## src/rtl/uart_pkg.sv

```systemverilog
// Shared register map, status bit positions and FSM state types for the APB UART.
package uart_pkg;

  localparam logic [1:0] REG_USR  = 2'd0;
  localparam logic [1:0] REG_UWD  = 2'd1;
  localparam logic [1:0] REG_URD  = 2'd2;
  localparam logic [1:0] REG_UCLR = 2'd3;

  localparam int USR_RX_VALID = 0;
  localparam int USR_TX_FULL  = 1;
  localparam int USR_TX_BUSY  = 2;
  localparam int USR_OVERRUN  = 3;

  localparam int TICKS_PER_BIT = 16;

  typedef enum logic [1:0] {TX_IDLE, TX_START, TX_DATA, TX_STOP} txState_t;
  typedef enum logic [1:0] {RX_IDLE, RX_START, RX_DATA, RX_STOP} rxState_t;

  // Oversampling divider; clamped so a too-fast baud still yields a tick every cycle.
  function automatic int baudDiv(input int clkHz, input int baud);
    int div;
    div = clkHz / (baud * TICKS_PER_BIT);
    return (div < 1) ? 1 : div;
  endfunction

endpackage

```

## src/rtl/uart_fifo.sv

```systemverilog
// Byte-wide synchronous FIFO; a pop and a push in the same cycle are both honoured even when full.
module uart_fifo
  import uart_pkg::*;
#(
  parameter int DEPTH = 4
) (
  input  logic       PCLK,
  input  logic       PRESET,
  input  logic       i_push,
  input  logic       i_pop,
  input  logic [7:0] i_wdata,
  output logic [7:0] o_rdata,
  output logic       o_full,
  output logic       o_empty
);

  localparam int PTR_W = $clog2(DEPTH);
  localparam int CNT_W = PTR_W + 1;

  logic [7:0]       r_mem [DEPTH];
  logic [PTR_W-1:0] r_wrPtr;
  logic [PTR_W-1:0] r_rdPtr;
  logic [CNT_W-1:0] r_count;
  logic             w_doPush;
  logic             w_doPop;

  assign o_full   = (r_count == CNT_W'(DEPTH));
  assign o_empty  = (r_count == '0);
  assign o_rdata  = r_mem[r_rdPtr];
  assign w_doPop  = i_pop && !o_empty;
  assign w_doPush = i_push && (!o_full || w_doPop);

  always_ff @(posedge PCLK or posedge PRESET) begin
    if (PRESET) begin
      r_wrPtr <= '0;
      r_rdPtr <= '0;
      r_count <= '0;
    end else begin
      if (w_doPush) r_wrPtr <= r_wrPtr + PTR_W'(1);
      if (w_doPop)  r_rdPtr <= r_rdPtr + PTR_W'(1);
      case ({w_doPush, w_doPop})
        2'b10:   r_count <= r_count + CNT_W'(1);
        2'b01:   r_count <= r_count - CNT_W'(1);
        default: r_count <= r_count;
      endcase
    end
  end

  always_ff @(posedge PCLK) begin
    if (w_doPush) r_mem[r_wrPtr] <= i_wdata;
  end

endmodule

```

## src/rtl/apb_uart.sv

```systemverilog
// APB slave UART: status/data/clear registers, TX and RX FIFOs, 16x oversampled 8N1 serial FSMs.
module apb_uart
  import uart_pkg::*;
#(
  parameter int CLK_HZ     = 100_000_000,
  parameter int BAUD       = 9600,
  parameter int FIFO_DEPTH = 4
) (
  input  logic        PCLK,
  input  logic        PRESET,
  input  logic [31:0] PADDR,
  input  logic        PWRITE,
  input  logic        PENABLE,
  input  logic [31:0] PWDATA,
  input  logic        PSEL,
  output logic [31:0] PRDATA,
  output logic        PREADY,
  output logic        tx,
  input  logic        rx
);

  localparam int DIV   = baudDiv(CLK_HZ, BAUD);
  localparam int DIV_W = (DIV > 1) ? $clog2(DIV) : 1;

  logic [DIV_W-1:0] r_baudCnt;
  logic             w_tick;

  logic       w_access, w_txPush, w_rxPop, w_clrOverrun;
  logic [1:0] w_addr;
  logic       w_unused;

  logic [7:0] w_txRdata, w_rxRdata;
  logic       w_txFull, w_txEmpty, w_rxFull, w_rxEmpty;
  logic       w_txPop, w_rxIn, w_rxStopSample, w_rxPushReq;

  txState_t   r_txState;
  logic       r_tx;
  logic [7:0] r_txShift;
  logic [3:0] r_txTickCnt;
  logic [2:0] r_txBitCnt;

  rxState_t   r_rxState;
  logic [1:0] r_rxSync;
  logic [7:0] r_rxShift;
  logic [3:0] r_rxTickCnt;
  logic [2:0] r_rxBitCnt;
  logic       r_overrun;

  assign w_access     = PSEL & PENABLE;
  assign w_addr       = PADDR[3:2];
  assign w_txPush     = w_access & PWRITE & (w_addr == REG_UWD);
  assign w_rxPop      = w_access & ~PWRITE & (w_addr == REG_URD);
  assign w_clrOverrun = w_access & PWRITE & (w_addr == REG_UCLR) & PWDATA[0];
  assign w_unused     = ^{PADDR[31:4], PADDR[1:0], PWDATA[31:8]};

  assign PREADY = w_access;
  assign tx     = r_tx;

  always_comb begin
    PRDATA = '0;
    if (w_access && !PWRITE) begin
      case (w_addr)
        REG_USR: begin
          PRDATA[USR_RX_VALID] = !w_rxEmpty;
          PRDATA[USR_TX_FULL]  = w_txFull;
          PRDATA[USR_TX_BUSY]  = (r_txState != TX_IDLE) || !w_txEmpty;
          PRDATA[USR_OVERRUN]  = r_overrun;
        end
        REG_URD: if (!w_rxEmpty) PRDATA[7:0] = w_rxRdata;
        default: ;
      endcase
    end
  end

  assign w_tick = (r_baudCnt == DIV_W'(DIV - 1));

  always_ff @(posedge PCLK or posedge PRESET) begin
    if (PRESET)      r_baudCnt <= '0;
    else if (w_tick) r_baudCnt <= '0;
    else             r_baudCnt <= r_baudCnt + DIV_W'(1);
  end

  uart_fifo #(.DEPTH(FIFO_DEPTH)) u_txFifo (
    .PCLK    (PCLK),
    .PRESET  (PRESET),
    .i_push  (w_txPush),
    .i_pop   (w_txPop),
    .i_wdata (PWDATA[7:0]),
    .o_rdata (w_txRdata),
    .o_full  (w_txFull),
    .o_empty (w_txEmpty)
  );

  assign w_txPop = (r_txState == TX_IDLE) && w_tick && !w_txEmpty;

  // Each serial bit lasts 16 ticks; r_tx is updated on the edge that enters the next bit.
  always_ff @(posedge PCLK or posedge PRESET) begin
    if (PRESET) begin
      r_txState   <= TX_IDLE;
      r_tx        <= 1'b1;
      r_txShift   <= '0;
      r_txTickCnt <= '0;
      r_txBitCnt  <= '0;
    end else if (w_tick) begin
      case (r_txState)
        TX_IDLE: begin
          if (!w_txEmpty) begin
            r_txShift   <= w_txRdata;
            r_tx        <= 1'b0;
            r_txTickCnt <= '0;
            r_txState   <= TX_START;
          end
        end
        TX_START: begin
          if (r_txTickCnt == 4'd15) begin
            r_txTickCnt <= '0;
            r_txBitCnt  <= '0;
            r_tx        <= r_txShift[0];
            r_txState   <= TX_DATA;
          end else begin
            r_txTickCnt <= r_txTickCnt + 4'd1;
          end
        end
        TX_DATA: begin
          if (r_txTickCnt == 4'd15) begin
            r_txTickCnt <= '0;
            if (r_txBitCnt == 3'd7) begin
              r_tx      <= 1'b1;
              r_txState <= TX_STOP;
            end else begin
              r_txBitCnt <= r_txBitCnt + 3'd1;
              r_txShift  <= {1'b0, r_txShift[7:1]};
              r_tx       <= r_txShift[1];
            end
          end else begin
            r_txTickCnt <= r_txTickCnt + 4'd1;
          end
        end
        TX_STOP: begin
          if (r_txTickCnt == 4'd15) begin
            r_txTickCnt <= '0;
            r_txState   <= TX_IDLE;
          end else begin
            r_txTickCnt <= r_txTickCnt + 4'd1;
          end
        end
      endcase
    end
  end

  always_ff @(posedge PCLK or posedge PRESET) begin
    if (PRESET) r_rxSync <= 2'b11;
    else        r_rxSync <= {r_rxSync[0], rx};
  end

  assign w_rxIn         = r_rxSync[1];
  assign w_rxStopSample = (r_rxState == RX_STOP) && w_tick && (r_rxTickCnt == 4'd15);
  assign w_rxPushReq    = w_rxStopSample && w_rxIn;

  // Start edge is confirmed half a bit in, so every later sample lands at a bit centre.
  always_ff @(posedge PCLK or posedge PRESET) begin
    if (PRESET) begin
      r_rxState   <= RX_IDLE;
      r_rxShift   <= '0;
      r_rxTickCnt <= '0;
      r_rxBitCnt  <= '0;
    end else begin
      case (r_rxState)
        RX_IDLE: begin
          if (!w_rxIn) begin
            r_rxTickCnt <= '0;
            r_rxState   <= RX_START;
          end
        end
        RX_START: begin
          if (w_tick) begin
            if (r_rxTickCnt == 4'd7) begin
              r_rxTickCnt <= '0;
              r_rxBitCnt  <= '0;
              r_rxState   <= w_rxIn ? RX_IDLE : RX_DATA;
            end else begin
              r_rxTickCnt <= r_rxTickCnt + 4'd1;
            end
          end
        end
        RX_DATA: begin
          if (w_tick) begin
            if (r_rxTickCnt == 4'd15) begin
              r_rxTickCnt <= '0;
              r_rxShift   <= {w_rxIn, r_rxShift[7:1]};
              if (r_rxBitCnt == 3'd7) r_rxState <= RX_STOP;
              else                    r_rxBitCnt <= r_rxBitCnt + 3'd1;
            end else begin
              r_rxTickCnt <= r_rxTickCnt + 4'd1;
            end
          end
        end
        RX_STOP: begin
          if (w_tick) begin
            if (r_rxTickCnt == 4'd15) begin
              r_rxTickCnt <= '0;
              r_rxState   <= RX_IDLE;
            end else begin
              r_rxTickCnt <= r_rxTickCnt + 4'd1;
            end
          end
        end
      endcase
    end
  end

  uart_fifo #(.DEPTH(FIFO_DEPTH)) u_rxFifo (
    .PCLK    (PCLK),
    .PRESET  (PRESET),
    .i_push  (w_rxPushReq),
    .i_pop   (w_rxPop),
    .i_wdata (r_rxShift),
    .o_rdata (w_rxRdata),
    .o_full  (w_rxFull),
    .o_empty (w_rxEmpty)
  );

  // A lost byte outranks a clear landing on the same edge, so the event is never missed.
  always_ff @(posedge PCLK or posedge PRESET) begin
    if (PRESET)                                        r_overrun <= 1'b0;
    else if (w_rxPushReq && w_rxFull && !w_rxPop)      r_overrun <= 1'b1;
    else if (w_clrOverrun)                             r_overrun <= 1'b0;
  end

endmodule

```

## config.mk

```make
export PLATFORM = asap7
export DESIGN_NAME = apb_uart
export DESIGN_NICKNAME = d
export VERILOG_FILES = /design/src/rtl/uart_pkg.sv /design/src/rtl/uart_fifo.sv /design/src/rtl/apb_uart.sv
export SDC_FILE = /design/constraint.sdc
export NUM_CORES = 1
export LEC_CHECK = 0
export BUFFER_PORTS_ARGS = -buffer_cell BUFx2_ASAP7_75t_R
export CORE_MARGIN = 1.2
export CORE_UTILIZATION = 34
export CORNER = TC
export CTS_CLUSTER_SIZE = 28
export DETAILED_ROUTE_END_ITERATION = 8
export PLACE_DENSITY = 0.64
export SYNTH_ARGS = -nofsm -noshare
export SYNTH_HDL_FRONTEND = slang
export SYNTH_SLANG_ARGS = --single-unit
```

## constraint.sdc

```tcl
# times in ps, capacitances in fF
create_clock -name PCLK -period 530 [get_ports PCLK]
set_clock_uncertainty 5 [all_clocks]
set_input_delay 26.5 -clock PCLK [delete_from_list [all_inputs] [get_ports PCLK]]
set_output_delay 26.5 -clock PCLK [all_outputs]
set_load 2 [all_outputs]
```

==> results.md <==
| Quantity | This run | Unit |
|---|---|---|
| Result of the run | completed | - |
| Post-synthesis cell count | 679 | - |
| Peak supply drop | 0.00471 | V |
| Power Total | 0.856 | mW |
| Number of design rule violations left after detail routing | 0 | - |
| Commonest non-fill, non-tap cell in the layout | AND2x2_ASAP7_75t_R | - |
| Critical Path Most Common Cell | AO21x1_ASAP7_75t_R | - |
| Quantity of gates resized following cts | 0 | - |
| Clock Path Buffers | 2 | - |
| Placed wire-length estimate | 1150 | µm |
| Worst Path Max Fanout | 29 | - |
| Arrival time reported for the critical path endpoint | 362 | ps |
| I/O pin cnt | 104 | - |
| Vias in the first global route | 5666 | - |
| Worst Hold Class | in -> reg | - |
| RSZ-0062 raised after global routing | no | - |
| Number of routed nets with antenna violations | 0 | - |
| Net switching component of the power | 0.244 | mW |
| Layout net count | 862 | - |
| Net Sw Frac | 28.4 | % |
| Number of DRC markers after the initial detailed-route iteration | 170 | - |
| Input/output buffers | 25 | - |
| Post-synth top flop | DFFHQNx1_ASAP7_75t_R | - |
| Leading cell types in the layout, fill and taps excluded | AND2x2_ASAP7_75t_R (82), BUFx2_ASAP7_75t_R (65), DFFHQNx1_ASAP7_75t_R (64), DFFASRHQNx1_ASAP7_75t_R (62), TIEHIx1_ASAP7_75t_R (62) | - |
| Pin count of the biggest net entering global routing | 44 | - |
| Worst-skew pair later-pin latency | 83 | ps |
| Via Count | 5994 | - |
| Req. time, crit path | 499 | ps |
| Transition time of the tightest slew-check pin | 202 | ps |
| Relative contribution of sequential cells to total power | 41.0 | % |
| Global-route wire length before repair | 2650 | µm |
| Fmax | 2540 | MHz |
| CTS root buffer | BUFx4_ASAP7_75t_R | - |
| Ordered list of cells on the worst path | BUFx3 -> INVx1 -> AO21x1 -> AND2x2 -> AO21x1 -> AOI221x1 -> BUFx2 | - |
| Antenna cell count | 0 | - |
| Count of buffers added by post-CTS timing repair for setup | 0 | - |
| Final total negative setup slack | 0 | ps |
| Total GRT Usage | 5.56 | % |
| Critical setup path kind | reg -> out | - |
| Proportion of power drawn by combinational gates | 23.6 | % |
| Cell row count | 61 | - |
| Syn avg cell area | 0.141 | µm² |
| Leakage power figure | 90.6 | nW |
| Filler cells | 1329 | - |
| Post-synthesis sequential area ratio | 44.2 | % |
| Max_cap viols | 0 | - |
| Pre-CTS setup slack | 179 | ps |
| Number of different library cells in the post-synthesis netlist | 41 | - |
| Reg clk slew, reported paths | 15 | ps |
| Height of the die | 19.2 | µm |
| Gpl congestion | 0.552 | - |
| Drt via density | 6.47 | - |
| Worst max-slew margin expressed relative to the limit | 36.8 | % |
| Layout Cells excl Fill | 927 | - |
| Startpoint type of the worst setup path | register | - |
| Area of the mapped netlist | 95.5 | µm² |
| Ratio of cells with drive above 1 in the final layout | 34.4 | % |
| CTS buffer count | 17 | - |
| Syn. warnings | 1 | - |
| Clock tree from TritonCTS | done | - |
| Post-synthesis sequential element count | 126 | - |
| Area overhead of the layout relative to synthesis | 12.9 | % |
| CTS HTree Levels | 4 | - |
| Placeable Area | 275 | µm² |
| Biggest cell delay along the critical path | 55 | ps |
| Number of optimization iterations in the first detailed-route pass | 4 | - |
| Minimum clock period after layout | 393 | ps |
| Routed wire length per instance | 1.75 | µm |
| Total global routing overflow | 0 | - |
| Worst setup slack after layout | 137 | ps |
| Cell Int Power | 0.613 | mW |
| Period Utilization, post-route | 74.2 | % |
| Die Outline Area | 367 | µm² |
| Final-layout worst hold slack | 6.63 | ps |
| Clock sink total | 126 | - |
| Capturing element type of the critical path | primary output | - |
| Final number of hold-violating endpoints | 0 | - |
| Power per cell area | 7940 | mW/mm² |
| Placed cell count | 856 | - |
| Die Wd | 19.2 | µm |
| Setup violations, final | 0 | - |
| Max-slew violation count | 0 | - |
| Clock share of power | 35.4 | % |
| Critical-path top delay cell | DFFASRHQNx1_ASAP7_75t_R | - |
| Dominant cell type by area after synthesis | DFFASRHQNx1_ASAP7_75t_R | - |
| Starting density of the core | 34.7 | % |
| Proportion of synthesized flip-flops having asynchronous set or reset | 49.2 | % |
| Cell types occupying the most area after synthesis | DFFASRHQNx1_ASAP7_75t_R (25%), DFFHQNx1_ASAP7_75t_R (20%), AND2x2_ASAP7_75t_R (7.5%), AOI21x1_ASAP7_75t_R (5.6%), AO21x1_ASAP7_75t_R (4.9%) | - |
| Top-area cell type share of the netlist area | 24.6 | % |
| Final wirelength | 1630 | µm |
Yosys cell counts, types with 2 or more instances:
master	number
XNOR2x2_ASAP7_75t_R	15
DFFHQNx1_ASAP7_75t_R	64
AND2x2_ASAP7_75t_R	82
OR2x2_ASAP7_75t_R	15
OR5x2_ASAP7_75t_R	4
AO21x1_ASAP7_75t_R	53
OR4x1_ASAP7_75t_R	9
BUFx3_ASAP7_75t_R	2
XOR2x2_ASAP7_75t_R	5
BUFx6f_ASAP7_75t_R	7
DFFASRHQNx1_ASAP7_75t_R	62
OR3x1_ASAP7_75t_R	13
NAND2x2_ASAP7_75t_R	3
AOI21x1_ASAP7_75t_R	46
AND2x4_ASAP7_75t_R	2
OA211x2_ASAP7_75t_R	20
OA21x2_ASAP7_75t_R	22
AND3x1_ASAP7_75t_R	12
INVx1_ASAP7_75t_R	57
BUFx2_ASAP7_75t_R	45
AO22x1_ASAP7_75t_R	3
AND4x2_ASAP7_75t_R	2
OAI22x1_ASAP7_75t_R	9
AO21x2_ASAP7_75t_R	4
AND4x1_ASAP7_75t_R	9
OAI21x1_ASAP7_75t_R	17
NOR2x1_ASAP7_75t_R	24
BUFx12f_ASAP7_75t_R	2
AO32x1_ASAP7_75t_R	3
AOI211x1_ASAP7_75t_R	10
NAND2x1_ASAP7_75t_R	46
AND5x1_ASAP7_75t_R	3
stage by stage:
step           util (%)  instance area, µm²
6_report           39.2                 108
2_1_floorplan         -                99.2
3_3_place_gp       36.3                99.7
5_1_grt            39.2                 108
4_1_cts            39.2                 108
3_5_place_dp       36.3                99.7
flip-flops by register name, indices dropped and copies added (netlist names):
register	flops
r_baudCnt	10
r_overrun	1
r_rxBitCnt	3
r_rxShift	8
r_rxState	2
r_rxSync	2
r_rxTickCnt	4
r_txBitCnt	3
r_txShift	8
r_txState	2
r_txTickCnt	4
tx	1
u_rxFifo.r_count	3
u_rxFifo.r_mem	32
u_rxFifo.r_rdPtr	2
u_rxFifo.r_wrPtr	2
u_txFifo.r_count	3
u_txFifo.r_mem	32
u_txFifo.r_rdPtr	2
u_txFifo.r_wrPtr	2
power groups by stage:
stage          Sequential (mW)  Combinational (mW)  Clock (mW)
5_1_grt                  0.355               0.214       0.317
6_report                 0.351               0.202       0.303
3_3_place_gp             0.358               0.191           0
2_1_floorplan            0.347               0.187           0
4_1_cts                  0.352               0.202       0.307
3_5_place_dp             0.358               0.192           0
per-layer routing:
layer | vias to the layer above | part of all wire (%) | track usage, % | wire length [µm]
M7 | - | 0 | 0 | 0
M6 | 0 | 0 | 0 | 0
M5 | 0 | 2.6 | 1.52 | 42
M4 | 50 | 5.0 | 1.63 | 81
M3 | 198 | 52 | 11.6 | 838
M2 | 3342 | 41 | 12.4 | 663
M1 | 2404 | - | - | -
area by class of cell:
cell class / count / area [µm²] / share of cell area [%]
multi-input cells: 437 / 45.6 / 42.3
tie cells: 86 / 3.76 / 3.49
well taps: 122 / 3.56 / 3.30
repair buffers: 67 / 4.93 / 4.57
clock inverters: 7 / 0.554 / 0.514
inverters: 57 / 2.51 / 2.33
flip-flops and latches: 126 / 42.2 / 39.1
clock buffers: 25 / 4.74 / 4.39
timing repair:
action / CTS / global route
hold buffers: 38 / 1
endpoints found under the setup margin: 0 / 0
hold endpoints to repair: 73 / 3
worst max-delay path: cells and delay by family (launching register included):
family	cells	cell delay, ps
buffers and inverters	3	118
AOI/OAI and AO/OA	3	73
DFF	1	55
and+or+nand+nor	1	19
worst paths after layout:
kind,from,to,slack [ps],cells past startpoint
max,u_rxFifo.r_rdPtr[0],PRDATA[0],137,7
min reg2reg,r_rxSync[0],r_rxSync[1],37,1
min in group asynchronous,PRESET,r_baudCnt[9],16,4
max reg2reg,r_baudCnt[7],u_txFifo.r_mem[0][3],166,7
max in group asynchronous,PRESET,r_rxShift[2],389,5
min,PSEL,r_overrun,7,4
cell families (layout without fill, tap and decap cells):
group                     Yosys count  count (layout)  synth area share [%]
xor gates and xnor gates           20              20                  3.36
AOI/OAI and AO/OA                 190             190                  22.4
and+or+nand+nor                   227             227                  22.1
buffers and inverters             114             156                  7.97
other                               2              86                0.0916
DFF                               126             126                  44.2
(Power assumes the default switching activity.)
